## config.mk

```make
export PLATFORM = ihp-sg13g2
export DESIGN_NAME = csr_ext_arbiter
export DESIGN_NICKNAME = d
export VERILOG_FILES = /design/src/rtl/csr_ext_arbiter.sv
export SDC_FILE = /design/constraint.sdc
export NUM_CORES = 1
export LEC_CHECK = 0
export ABC_CLOCK_PERIOD_IN_PS = 2200
export BUFFER_PORTS_ARGS = -buffer_cell sg13g2_buf_2
export CAP_MARGIN = 20
export CORE_MARGIN = 30
export CORE_UTILIZATION = 59
export DETAILED_ROUTE_END_ITERATION = 7
export GPL_TIMING_DRIVEN = 0
export PLACE_DENSITY_LB_ADDON = 0.1
export RECOVER_POWER = 50
export SYNTH_ARGS = -nofsm -noshare
export SYNTH_HDL_FRONTEND = slang
export SYNTH_SLANG_ARGS = --single-unit
```

## constraint.sdc

```tcl
create_clock -name i_clk -period 2.2 [get_ports i_clk]
set_input_delay 0.22 -clock i_clk [delete_from_list [all_inputs] [get_ports i_clk]]
set_output_delay 0.22 -clock i_clk [all_outputs]
set_load 0.01 [all_outputs]
```

## src/rtl/csr_ext_arbiter.sv

```systemverilog
// csr_ext_arbiter: two-master arbiter for the external CSR bus.
// m0 (core CSR unit) and m1 (debug/host) share one device port. Each access
// runs as READ and/or WRITE bus phases with a ready handshake. Set/clear ops
// are read-modify-write. A per-phase timeout aborts a phase whose device
// never answers, so neither requester can hang.
module csr_ext_arbiter #(
    parameter int TIMEOUT = 15,
    parameter int CNT_W   = 8
) (
    input  logic        i_clk,
    input  logic        i_rst_n,

    input  logic        i_m0_req,
    input  logic [1:0]  i_m0_op,
    input  logic [11:0] i_m0_addr,
    input  logic [31:0] i_m0_wr_data,
    output logic        o_m0_ack,
    output logic        o_m0_err,
    output logic [31:0] o_m0_rd_data,

    input  logic        i_m1_req,
    input  logic [1:0]  i_m1_op,
    input  logic [11:0] i_m1_addr,
    input  logic [31:0] i_m1_wr_data,
    output logic        o_m1_ack,
    output logic        o_m1_err,
    output logic [31:0] o_m1_rd_data,

    output logic [11:0] o_ext_addr,
    output logic [31:0] o_ext_wr_data,
    output logic        o_ext_rd,
    output logic        o_ext_wr,
    input  logic [31:0] i_ext_rd_data,
    input  logic        i_ext_ready
);

    localparam logic [1:0] OP_RD  = 2'b00;
    localparam logic [1:0] OP_WR  = 2'b01;
    localparam logic [1:0] OP_SET = 2'b10;

    // Last counter value of a phase; reaching it with no ready aborts.
    localparam logic [CNT_W-1:0] TO_LAST = CNT_W'(TIMEOUT - 1);

    typedef enum logic [1:0] {
        S_IDLE  = 2'd0,
        S_READ  = 2'd1,
        S_WRITE = 2'd2,
        S_RESP  = 2'd3
    } state_t;

    state_t           r_state;
    logic             r_gnt;         // 0 = m0 owns the bus, 1 = m1
    logic             r_last_grant;  // winner of the previous arbitration
    logic [1:0]       r_op;
    logic [31:0]      r_mask;        // latched wr_data, used as set/clear mask
    logic [31:0]      r_rdata;       // old CSR value captured in READ
    logic [CNT_W-1:0] r_cnt;

    logic             r_ext_rd;
    logic             r_ext_wr;
    logic [11:0]      r_ext_addr;
    logic [31:0]      r_ext_wr_data;

    logic             r_m0_ack;
    logic             r_m0_err;
    logic [31:0]      r_m0_rd_data;
    logic             r_m1_ack;
    logic             r_m1_err;
    logic [31:0]      r_m1_rd_data;

    logic             w_any_req;
    logic             w_pick_m1;
    logic [1:0]       w_op;
    logic [11:0]      w_addr;
    logic [31:0]      w_wr_data;
    logic             w_timeout;
    logic [31:0]      w_rmw_data;
    logic             w_fin;
    logic             w_fin_err;
    logic [31:0]      w_fin_data;

    // Round-robin pick: a lone requester wins; on contention the master
    // that did not win last time gets the bus.
    always_comb begin
        w_any_req = i_m0_req | i_m1_req;
        w_pick_m1 = i_m1_req & (~i_m0_req | ~r_last_grant);
        w_op      = w_pick_m1 ? i_m1_op      : i_m0_op;
        w_addr    = w_pick_m1 ? i_m1_addr    : i_m0_addr;
        w_wr_data = w_pick_m1 ? i_m1_wr_data : i_m0_wr_data;
    end

    // Phase abort condition and the modified value for set/clear.
    always_comb begin
        w_timeout  = ~i_ext_ready & (r_cnt == TO_LAST);
        w_rmw_data = (r_op == OP_SET) ? (i_ext_rd_data | r_mask)
                                      : (i_ext_rd_data & ~r_mask);
    end

    // Decide whether the transaction finishes this cycle and with what
    // result. Ready wins over timeout when both occur in the same cycle.
    always_comb begin
        w_fin      = 1'b0;
        w_fin_err  = 1'b0;
        w_fin_data = '0;
        case (r_state)
            S_READ: begin
                if (i_ext_ready) begin
                    if (r_op == OP_RD) begin
                        w_fin      = 1'b1;
                        w_fin_data = i_ext_rd_data;
                    end
                end else if (w_timeout) begin
                    w_fin     = 1'b1;
                    w_fin_err = 1'b1;
                end
            end
            S_WRITE: begin
                if (i_ext_ready) begin
                    w_fin      = 1'b1;
                    w_fin_data = (r_op == OP_WR) ? 32'h0 : r_rdata;
                end else if (w_timeout) begin
                    w_fin     = 1'b1;
                    w_fin_err = 1'b1;
                end
            end
            default: ;
        endcase
    end

    // Bus sequencer: arbitration, phase strobes, timeout counter.
    always_ff @(posedge i_clk or negedge i_rst_n) begin
        if (!i_rst_n) begin
            r_state       <= S_IDLE;
            r_gnt         <= 1'b0;
            r_last_grant  <= 1'b1;
            r_op          <= OP_RD;
            r_mask        <= '0;
            r_rdata       <= '0;
            r_cnt         <= '0;
            r_ext_rd      <= 1'b0;
            r_ext_wr      <= 1'b0;
            r_ext_addr    <= '0;
            r_ext_wr_data <= '0;
        end else begin
            case (r_state)
                S_IDLE: begin
                    if (w_any_req) begin
                        r_gnt        <= w_pick_m1;
                        r_last_grant <= w_pick_m1;
                        r_op         <= w_op;
                        r_mask       <= w_wr_data;
                        r_ext_addr   <= w_addr;
                        r_cnt        <= '0;
                        if (w_op == OP_WR) begin
                            r_state       <= S_WRITE;
                            r_ext_wr      <= 1'b1;
                            r_ext_wr_data <= w_wr_data;
                        end else begin
                            r_state  <= S_READ;
                            r_ext_rd <= 1'b1;
                        end
                    end
                end
                S_READ: begin
                    if (i_ext_ready) begin
                        r_rdata  <= i_ext_rd_data;
                        r_ext_rd <= 1'b0;
                        if (r_op == OP_RD) begin
                            r_state <= S_RESP;
                        end else begin
                            // set/clear: go straight into the write phase
                            r_state       <= S_WRITE;
                            r_ext_wr      <= 1'b1;
                            r_ext_wr_data <= w_rmw_data;
                            r_cnt         <= '0;
                        end
                    end else if (w_timeout) begin
                        r_state  <= S_RESP;
                        r_ext_rd <= 1'b0;
                    end else begin
                        r_cnt <= r_cnt + CNT_W'(1);
                    end
                end
                S_WRITE: begin
                    if (i_ext_ready || w_timeout) begin
                        r_state  <= S_RESP;
                        r_ext_wr <= 1'b0;
                    end else begin
                        r_cnt <= r_cnt + CNT_W'(1);
                    end
                end
                default: begin
                    r_state <= S_IDLE;
                end
            endcase
        end
    end

    // Response registers: one-cycle ack to the owner; the other master's
    // err/rd_data keep their previous values.
    always_ff @(posedge i_clk or negedge i_rst_n) begin
        if (!i_rst_n) begin
            r_m0_ack     <= 1'b0;
            r_m0_err     <= 1'b0;
            r_m0_rd_data <= '0;
            r_m1_ack     <= 1'b0;
            r_m1_err     <= 1'b0;
            r_m1_rd_data <= '0;
        end else begin
            r_m0_ack <= 1'b0;
            r_m1_ack <= 1'b0;
            if (w_fin) begin
                if (r_gnt) begin
                    r_m1_ack     <= 1'b1;
                    r_m1_err     <= w_fin_err;
                    r_m1_rd_data <= w_fin_data;
                end else begin
                    r_m0_ack     <= 1'b1;
                    r_m0_err     <= w_fin_err;
                    r_m0_rd_data <= w_fin_data;
                end
            end
        end
    end

    assign o_ext_addr    = r_ext_addr;
    assign o_ext_wr_data = r_ext_wr_data;
    assign o_ext_rd      = r_ext_rd;
    assign o_ext_wr      = r_ext_wr;
    assign o_m0_ack      = r_m0_ack;
    assign o_m0_err      = r_m0_err;
    assign o_m0_rd_data  = r_m0_rd_data;
    assign o_m1_ack      = r_m1_ack;
    assign o_m1_err      = r_m1_err;
    assign o_m1_rd_data  = r_m1_rd_data;

endmodule
```

==> out/qor.csv, run 1 <==
stage;metric;value;unit
run_status;status;finished with violations;
run_status;violations;fanout limit;
clocking;hold_buffers;0;
logic_synthesis;synth_top_cells_by_count;mux2_1, dfrbpq_1, o21ai_1;
logic_synthesis;ys_types;32;
logic_synthesis;synth_nets;935;
cells_and_area;seqCellArea;9406;um2
logic_synthesis;syn-instance-count;806;
grt;antenna_found_initial;0;
floorplanning;io_pins;243;
sta;drv_fanout;1;
pwr;switching_power;3523;uW
place;pre_cts_ws;0.3380;ns
sta;slew_headroom;87.90;%
floorplanning;die_h;229.0;um
cells_and_area;diodes;0;
routing;drc;0;
logic_synthesis;seq_area_frac_synth;55.79;%
routing;vias;7117;
clocking;root_buffer;buf_8;
pwr;power_density;698.4;nW/um2
logic_synthesis;synth-xor-area-share;0.08610;%
clocking;post-cts-setup-buffers;0;
logic_synthesis;synth_comb_area_leader;multiplexers;
sta;drv_slew;0;
grt;gr-usage-all-layers;9.917;%
sta;rsz0062_at_grt;no;
critical_path;cp.arrival;2.12;ns
routing;antenna_left;0;
grt;grt_overflow;0;
critical_path;end_kind;flip-flop;
pwr;clkPwrFrac;21.9;%
logic_synthesis;ys.flop_type;dfrbpq_1;
sta;post-route-period-util;85.20;%
cells_and_area;fin_nets;1302;
logic_synthesis;netlist_area;16860;um2
logic_synthesis;synth_top_area_share;55.79;%
clocking;numClockSinks;192;
pwr;pwr-share-seq;50.7;%
sta;finalClockSkew;0.007449;ns
routing;route.metal3.wl;18330;um
critical_path;start_kind;flip-flop;
pwr;vdd_ir_drop_max;0.01693;V
place;portBuffers;241;
logic_synthesis;synth_compound_area_share;8.390;%
clocking;cts_tree;done;
pwr;pwr-share-comb;27.4;%
critical_path;worstPathRequired;2.45;ns
grt;grt_max_degree;17;
pwr;p_int;11100;uW
logic_synthesis;ys_top_cells_by_area;dfrbpq_1, mux2_1, o21ai_1;
floorplanning;rows;44;
clocking;cts_buffers;49;
cells_and_area;instances_no_fill;1171;
floorplanning;die_area;52460;um2
logic_synthesis;synth_warnings;1;
sta;finalHoldViolCount;0;
logic_synthesis;synthMuxAreaShare;21.42;%
clocking;clk_pin_slew_worst_paths;0.03;ns
logic_synthesis;avgSynthCellArea;20.92;um2
clocking;clkLatencyLatePin;0.37;ns
routing;viasPerCell;6.078;
hold_path;min_path_type;in2reg;
cells_and_area;postLayoutCoreUtil;74.75;%
routing;postRouteWirelength;39840;um
sta;fin_tns_setup;0;ns
grt;grt_pass1_wl;57460;um
sta;fin_crit;1.874;ns
cells_and_area;fill_cells;1159;
logic_synthesis;ys_ff_latch;192;
routing;wl_metal4;733;um
floorplanning;initial_core_util;60.17;%
clocking;cts_resized;0;
routing;post_drt_wl_per_cell;34.02;um
cells_and_area;syn2layout_area_growth;24.24;%
sta;clock.fmax;533.5;MHz
sta;worstMarginPinSlew;0.3034;ns
place;routabilityCongestion;0.5830;
routing;first_pass_iters;4;
clocking;htreeDepth;5;
routing;metal2Wirelength;20770;um
sta;finalSetupViolCount;0;
sta;layout_setup_ws;0.3257;ns
logic_synthesis;yosysTopAreaCell;dfrbpq_1;
cells_and_area;drive_gt1_share;21.78;%
cells_and_area;multi_input_area;6343;um2
floorplanning;die_x;229.0;um
routing;drtIter0Drc;336;
clocking;clockBufferDepth;3;
grt;grt_pass1_vias;7578;
place;dp.cells;1122;
place;hpwlAfterDp;32010;um
logic_synthesis;synth_simple_gate_area_share;7.727;%
pwr;total_power;14630;uW
run;drv_cap;0;
critical_path;crit_type;reg2reg;
pwr;power.share.switching;24.08;%
critical_path;cp_max_fo;8;
floorplanning;nWellTaps;0;
pwr;p_leak;0.6152;uW
logic_synthesis;synth_most_common_cell;mux2_1;
floorplanning;design.core.area;28020;um2
==> sequential cells by signal (all words and copies together) (netlist names), 2 cells and up <==
name	count
r_op	2
o_ext_wr_data	32
r_state	2
r_cnt	8
o_ext_addr	12
o_m1_rd_data	32
r_rdata	32
r_mask	32
o_m0_rd_data	32
==> worst max-delay path: stages, from the launching register on <==
cell and delay, ns:
dfrbpq_1 0.18, buf_8 0.09, or2_1 0.11, buf_2 0.10
nor2_1 0.19, buf_4 0.17, buf_1 0.24, buf_4 0.19
buf_1 0.26, mux2_1 0.23
==> metrics by stage <==
stage / hold slack (ns) / instance area [um2]
2_1_floorplan: 0.2626 / 16860
3_3_place_gp: 0.2704 / 19050
3_5_place_dp: 0.2757 / 19590
4_1_cts: 0.01405 / 21090
5_1_grt: 0.01778 / 20950
6_report: 0.04824 / 20950
==> power by group through the flow <==
stage	logic [uW]	clock network (uW)	registers, uW
4_1_cts	4170	3230	7430
3_5_place_dp	4170	0	7440
3_3_place_gp	3960	0	7450
6_report	4010	3210	7410
2_1_floorplan	2410	0	7500
5_1_grt	4380	3380	7530
==> per-layer routing <==
metal / global-route usage, % / part of all wire (%) / vias up
Metal4: 0.06736 / 1.8 / 2
Metal5: 0 / 0.033 / -
Metal3: 16.45 / 46 / 115
Metal2: 23.92 / 52 / 3338
Metal1: - / - / 3662
==> final cells by class <==
class | count | area share (%)
Buffer | 57 | 4.184
Clock buffer | 49 | 7.181
Inverter | 43 | 1.117
Multi-Input combinational cell | 514 | 30.28
Sequential cell | 192 | 44.91
Timing Repair Buffer | 316 | 12.33
==> final timing paths <==
path / startpoint / endpoint / slack (ns) / cells past startpoint
worst max-delay path: r_state[0] / r_mask[20] / 0.33 / 9
worst min-delay path: i_ext_rd_data[12] / r_rdata[12] / 0.05 / 3
worst max register to register: r_state[0] / r_mask[20] / 0.33 / 9
worst min register to register: r_rdata[3] / r_rdata[3] / 0.28 / 2
max in group asynchronous: i_rst_n / o_m0_ack / 1.23 / 5
min in group asynchronous: i_rst_n / r_rdata[8] / 0.28 / 2
==> placed cells by master, fill, tap and decap left out, types with 2 or more instances in the layout <==
cell	n
buf_2	173
a21oi_1	42
buf_16	22
nor2_1	43
mux2_1	199
nor2_2	2
dfrbpq_1	192
nand2b_1	8
o21ai_1	87
or3_1	2
nand3_1	2
buf_1	174
nand2_1	83
buf_8	40
inv_1	43
a22oi_1	20
nor2b_2	2
and2_1	5
buf_4	13
nor2b_1	6
or2_1	2
==> kinds of logic after synthesis <==
family                    count (synthesis)
AOI/OAI and AO/OA                       151
xor gates and xnor gates                  1
buffers and inverters                   100
DFF                                     192
muxes                                   199
and+or+nand+nor                         163
Power figures use the tool's default switching activity.
==> inputs of run 2 (changes only) <==
--- a/config.mk
+++ b/config.mk
@@ -12,6 +12,7 @@
 export CORE_UTILIZATION = 59
 export DETAILED_ROUTE_END_ITERATION = 7
 export GPL_TIMING_DRIVEN = 0
+export MAX_ROUTING_LAYER = Metal4
 export PLACE_DENSITY_LB_ADDON = 0.1
 export RECOVER_POWER = 50
 export SYNTH_ARGS = -nofsm -noshare
==> run 2 against run 1 <==
Against the previous run:
- the flow still finishes with violations (fanout limit)
- worst setup slack got worse by 0.020 ns
- register-to-register slack lost 0.02 ns
- critical path depth unchanged
- count of clock-buffer cells in the layout unchanged
- worst hold slack worse by 0.0024 ns
- sequential cell count unchanged
- sequential power about the same
- clock skew barely moved
- highest routed layer is now Metal4
- wire length about the same
- cell count unchanged
- critical path type unchanged
- total power barely moved
==> out/qor.csv, run 2 (same netlist as run 1, synthesis figures left out) <==
stage;metric;value;unit
routing;viasPerCell;6.075;
clocking;cts_resized;0;
floorplanning;die_x;229.0;um
clocking;htreeDepth;5;
place;hpwlAfterDp;32010;um
critical_path;crit_path_max_incr_delay;0.26;ns
floorplanning;io_pins;243;
run;drv_cap;0;
pwr;p_int;11100;uW
grt;grt_pass1_vias;7610;
grt;top_usage_layer;Metal2;
grt;metal2_usage;23.86;%
sta;rsz0062_at_grt;no;
critical_path;worst_path_max_delay_cell;buf_1;
run_status;violations;fanout limit;
floorplanning;die_h;229.0;um
sta;slew_headroom;87.18;%
sta;drv_slew;0;
hold_path;hold_path_end;r_rdata[12];
critical_path;crit_chain;buf_8, or2_1, buf_2, nor2_1, buf_4, buf_1, buf_4, buf_1, mux2_1;
clocking;cts_tree;done;
hold_path;min_from;i_ext_rd_data[12];
sta;finalSetupViolCount;0;
sta;drv_fanout;1;
critical_path;rr_startpoint;r_state[0];
clocking;hold_buffers;0;
pwr;pwr-share-comb;27.3;%
routing;drtIter0Drc;356;
cells_and_area;fin_nets;1302;
floorplanning;nWellTaps;0;
cells_and_area;final_common_cell;mux2_1;
clocking;clkLatencyLatePin;0.38;ns
sta;post-route-period-util;86.10;%
clocking;numClockSinks;192;
critical_path;r2r_end;r_mask[19];
critical_path;rr_worst_depth;9;
critical_path;r2r_slack;0.31;ns
run_status;status;finished with violations;
pwr;vdd_ir_drop_max;0.01674;V
floorplanning;die_area;52460;um2
pwr;pwr-share-seq;50.6;%
routing;vias;7114;
cells_and_area;drive_gt1_share;21.78;%
sta;finalHoldViolCount;0;
clocking;root_buffer;buf_8;
cells_and_area;fill_cells;1153;
routing;antenna_left;0;
clocking;clk_pin_slew_worst_paths;0.03;ns
hold_path;hold_depth;3;
place;routabilityCongestion;0.7318;
critical_path;worstPathRequired;2.45;ns
pwr;power_density;698.7;nW/um2
place;dp.cells;1122;
cells_and_area;mostFrequentLayoutCells;mux2_1, dfrbpq_1, buf_1;
sta;fin_crit;1.894;ns
cells_and_area;final_cell_area;20950;um2
floorplanning;initial_core_util;60.17;%
routing;first_pass_iters;4;
sta;worstMarginPinSlew;0.3213;ns
grt;use_metal3;16.47;%
hold_path;min_path_type;in2reg;
critical_path;end_kind;flip-flop;
grt;antenna_found_initial;0;
clocking;post-cts-setup-buffers;0;
critical_path;start_kind;flip-flop;
pwr;p_leak;0.6164;uW
pwr;clkPwrFrac;22.0;%
sta;clock.fmax;527.9;MHz
grt;gr-usage-all-layers;13.72;%
floorplanning;rows;44;
pwr;total_power;14640;uW
routing;drc;0;
clocking;cts_buffers;49;
cells_and_area;diodes;0;
grt;grt_max_degree;17;
routing;post_drt_wl_per_cell;34.06;um
grt;grtUsagemetal4;0.06736;%
pwr;switching_power;3531;uW
critical_path;startpoint;r_state[0];
routing;postRouteWirelength;39880;um
sta;hold_ws;0.04585;ns
floorplanning;design.core.area;28020;um2
place;portBuffers;241;
critical_path;cp_max_fo;8;
critical_path;cp.arrival;2.15;ns
critical_path;crit_type;reg2reg;
place;place_area;19590;um2
pwr;power.share.switching;24.13;%
grt;grt_overflow;0;
sta;finalClockSkew;0.007122;ns
cells_and_area;instances_no_fill;1171;
clocking;clockBufferDepth;3;
cells_and_area;syn2layout_area_growth;24.24;%
grt;grt_pass1_wl;57570;um
## run 2: cell counts in the layout (fill, tap and decap cells not counted)
No cell type changed its count.
## run 2: worst max-delay path: cells and delay by family (launching register included)
kind / cells / cell delay [ns]
buffers and inverters: 6 / 1.07
flip-flops: 1 / 0.18
multiplexers: 1 / 0.22
AND/OR/NAND/NOR: 2 / 0.31
## run 2: area by class of cell
cell class	count	area [um2]	share of cell area, %
Sequential cell	192	9406	44.91
Multi-Input combinational cell	514	6343	30.28
Timing Repair Buffer	316	2582	12.33
Clock buffer	49	1504	7.181
Buffer	57	876.4	4.184
Inverter	43	234.1	1.117
## run 2: worst max path at each step
stage,slack (ns),depth (start not counted),endpoint
floorplan,0.99,9,o_m0_rd_data[10]
global placement,-0.58,1,o_m0_rd_data[16]
finish,0.31,9,r_mask[19]
detailed placement,0.34,9,r_mask[27]
CTS,0.32,9,r_mask[27]
global route,0.20,9,r_mask[27]
## run 2: power by group through the flow
stage / Combinational [uW] / Clock, uW / Sequential, uW
3_3_place_gp: 3960 / 0 / 7450
6_report: 4000 / 3220 / 7410
2_1_floorplan: 2410 / 0 / 7500
5_1_grt: 4380 / 3370 / 7530
3_5_place_dp: 4170 / 0 / 7440
4_1_cts: 4170 / 3230 / 7430
## run 2: through the flow
step                setup TNS, ns  util [%]  worst slack [ns]
floorplan                       0         -            0.9873
global placement           -96.78     67.97           -0.5755
detailed placement              0     69.91            0.3380
CTS                             0     75.28            0.3208
global route                    0     74.75            0.1974
finish                          0     74.75            0.3057
## run 2: per-layer routing
| metal | part of all wire (%) | routed length [um] |
|---|---|---|
| Metal5 | 0 | 0 |
| Metal4 | 1.9 | 764 |
| Metal3 | 46 | 18440 |
| Metal2 | 52 | 20680 |
==> inputs of run 3 (changes only) <==
--- a/config.mk
+++ b/config.mk
@@ -5,11 +5,11 @@
 export SDC_FILE = /design/constraint.sdc
 export NUM_CORES = 1
 export LEC_CHECK = 0
-export ABC_CLOCK_PERIOD_IN_PS = 2200
+export ABC_CLOCK_PERIOD_IN_PS = 1770
 export BUFFER_PORTS_ARGS = -buffer_cell sg13g2_buf_2
 export CAP_MARGIN = 20
 export CORE_MARGIN = 30
-export CORE_UTILIZATION = 59
+export CORE_UTILIZATION = 54
 export DETAILED_ROUTE_END_ITERATION = 7
 export GPL_TIMING_DRIVEN = 0
 export MAX_ROUTING_LAYER = Metal4
==> constraint.sdc (replaced) <==
create_clock -name i_clk -period 1.77 [get_ports i_clk]
set_input_delay 0.177 -clock i_clk [delete_from_list [all_inputs] [get_ports i_clk]]
set_output_delay 0.177 -clock i_clk [all_outputs]
set_load 0.01 [all_outputs]
==> run 3 against run 2 <==
Against the previous run:
- the run still ends with fanout limit unresolved
- critical path depth up 2
- sequential cell count unchanged
- first-iteration DRC count down 25%
- highest routed layer unchanged
- count of clock-buffer cells in the layout unchanged
- wire length up 0.54%
- worst hold slack worse by 0.035 ns
- largest power group unchanged
- combinational power up 26%
==> out/qor.csv, run 3 (same netlist as run 1, synthesis figures left out) <==
stage;metric;value;unit
run_status;status;finished with violations;
run_status;violations;fanout limit;
place;hpwlAfterDp;32440;um
sta;fin_crit;1.672;ns
cells_and_area;diodes;0;
cells_and_area;final_common_cell;mux2_1;
cells_and_area;fin_nets;1321;
grt;grt_pass1_vias;7815;
cells_and_area;drive_gt1_share;22.52;%
floorplanning;io_pins;243;
place;portBuffers;241;
critical_path;cp_top_family;buffers and inverters;
critical_path;timing.critical_path.buf_inv;6;
grt;grt_max_degree;17;
clocking;numClockSinks;192;
clocking;root_buffer;buf_8;
sta;rsz0062_at_grt;no;
routing;postRouteWirelength;40100;um
routing;antenna_left;0;
place;routabilityCongestion;0.7564;
floorplanning;initial_core_util;55.04;%
routing;post_drt_wl_per_cell;33.69;um
sta;slew_headroom;87.32;%
sta;drv_fanout;1;
routing;drc;0;
floorplanning;rows;46;
grt;grt_overflow;0;
clocking;cts_tree;done;
cells_and_area;syn2layout_area_growth;26.11;%
critical_path;cp_max_fo;8;
floorplanning;die_area;56020;um2
critical_path;start_kind;flip-flop;
grt;grt_pass1_wl;58260;um
critical_path;worst_path_max_delay_cell;o21ai_1;
floorplanning;nWellTaps;0;
hold_path;min_path_type;in2reg;
routing;vias;7128;
clocking;clk_pin_slew_worst_paths;0.03;ns
run;drv_cap;0;
routing;viasPerCell;5.990;
floorplanning;die_x;236.7;um
cells_and_area;final_cell_area;21260;um2
clocking;clockBufferDepth;3;
clocking;clkLatencyLatePin;0.37;ns
floorplanning;design.core.area;30630;um2
clocking;cts_buffers;49;
pwr;vdd_ir_drop_max;0.01719;V
cells_and_area;fill_cells;1410;
routing;drtIter0Drc;267;
critical_path;crit_type;reg2reg;
grt;gr-usage-all-layers;12.93;%
clocking;htreeDepth;5;
sta;clock.fmax;598.3;MHz
sta;post-route-period-util;94.44;%
pwr;power_density;856.3;nW/um2
critical_path;worstPathRequired;2.02;ns
critical_path;crit_chain;buf_8, nor2b_2, buf_4, buf_2, nand2_2, or3_1, buf_4, buf_4, buf_1, o21ai_1, mux2_1;
place;place_area;19590;um2
sta;drv_slew;0;
critical_path;end_kind;flip-flop;
sta;finalClockSkew;0.004646;ns
sta;finalHoldViolCount;0;
pwr;total_power;18210;uW
critical_path;cp.arrival;1.92;ns
critical_path;crit_top_cell;buf_4;
routing;first_pass_iters;4;
sta;finalSetupViolCount;0;
floorplanning;die_h;236.7;um
pwr;p_leak;0.7519;uW
critical_path;crit_path_max_incr_delay;0.23;ns
grt;antenna_found_initial;0;
sta;worstMarginPinSlew;0.3179;ns
cells_and_area;mostFrequentLayoutCells;mux2_1, dfrbpq_1, buf_2;
==> run 3: tightest hold or removal path: stages <==
cell and delay, ns:
buf_2 0.06, inv_1 0.05, o21ai_1 0.06
==> run 3: what timing repair did <==
action                                 4_1_cts  5_1_grt
setup buffers                                0        2
hold buffers                                16        1
gates resized for setup                      0        3
endpoints found under the hold margin       16        1
setup endpoints to repair                    0       56
==> run 3: metal layers <==
| metal | vias to the layer above | wire [um] | GRT usage (%) |
|---|---|---|---|
| Metal2 | 3362 | 19890 | 21.36 |
| Metal3 | 73 | 19470 | 16.22 |
| Metal5 | - | 0 | - |
| Metal1 | 3693 | - | - |
| Metal4 | 0 | 733 | 0.3144 |
==> run 3: final cells by class <==
class / count / area [um2] / area share (%)
flip-flops and latches: 192 / 9406 / 44.24
multi-input cells: 514 / 6343 / 29.83
repair buffers: 335 / 2898 / 13.63
clock buffers: 49 / 1504 / 7.075
plain buffers: 57 / 876.4 / 4.122
inverters: 43 / 234.1 / 1.101
==> run 3: path summary, 6_finish.rpt <==
path                             startpoint               end  slack, ns  cells past startpoint
min in group asynchronous           i_rst_n       r_rdata[27]       0.23                      2
max in group asynchronous           i_rst_n  o_m0_rd_data[12]       0.76                      5
hold reg to reg               o_ext_addr[7]     o_ext_addr[7]       0.28                      2
hold / removal             i_ext_rd_data[0]        r_rdata[0]       0.01                      3
setup / recovery                 r_state[0]   o_m1_rd_data[6]        0.1                     11
setup reg to reg                 r_state[0]   o_m1_rd_data[6]        0.1                     11
==> run 3: power breakdown <==
part	switching (uW)	total (uW)	internal, uW
registers	657	9200	8540
logic	2400	5020	2620
clock network	1310	3990	2680
==> run 3: stage by stage <==
step | util (%) | hold slack (ns) | cells | TNS [ns] | setup slack [ns]
after floorplan | - | 0.2626 | 806 | 0 | 0.5573
after global placement | 62.18 | 0.2704 | 1047 | -185.94 | -1.047
after detailed placement | 63.96 | 0.2758 | 1122 | 0 | 0.01121
after CTS | 69.72 | 0.00007327 | 1187 | 0 | 0.007075
after global routing | 69.41 | 0.0004100 | 1190 | 0 | 0.01204
final | 69.41 | 0.01063 | 1190 | 0 | 0.09849
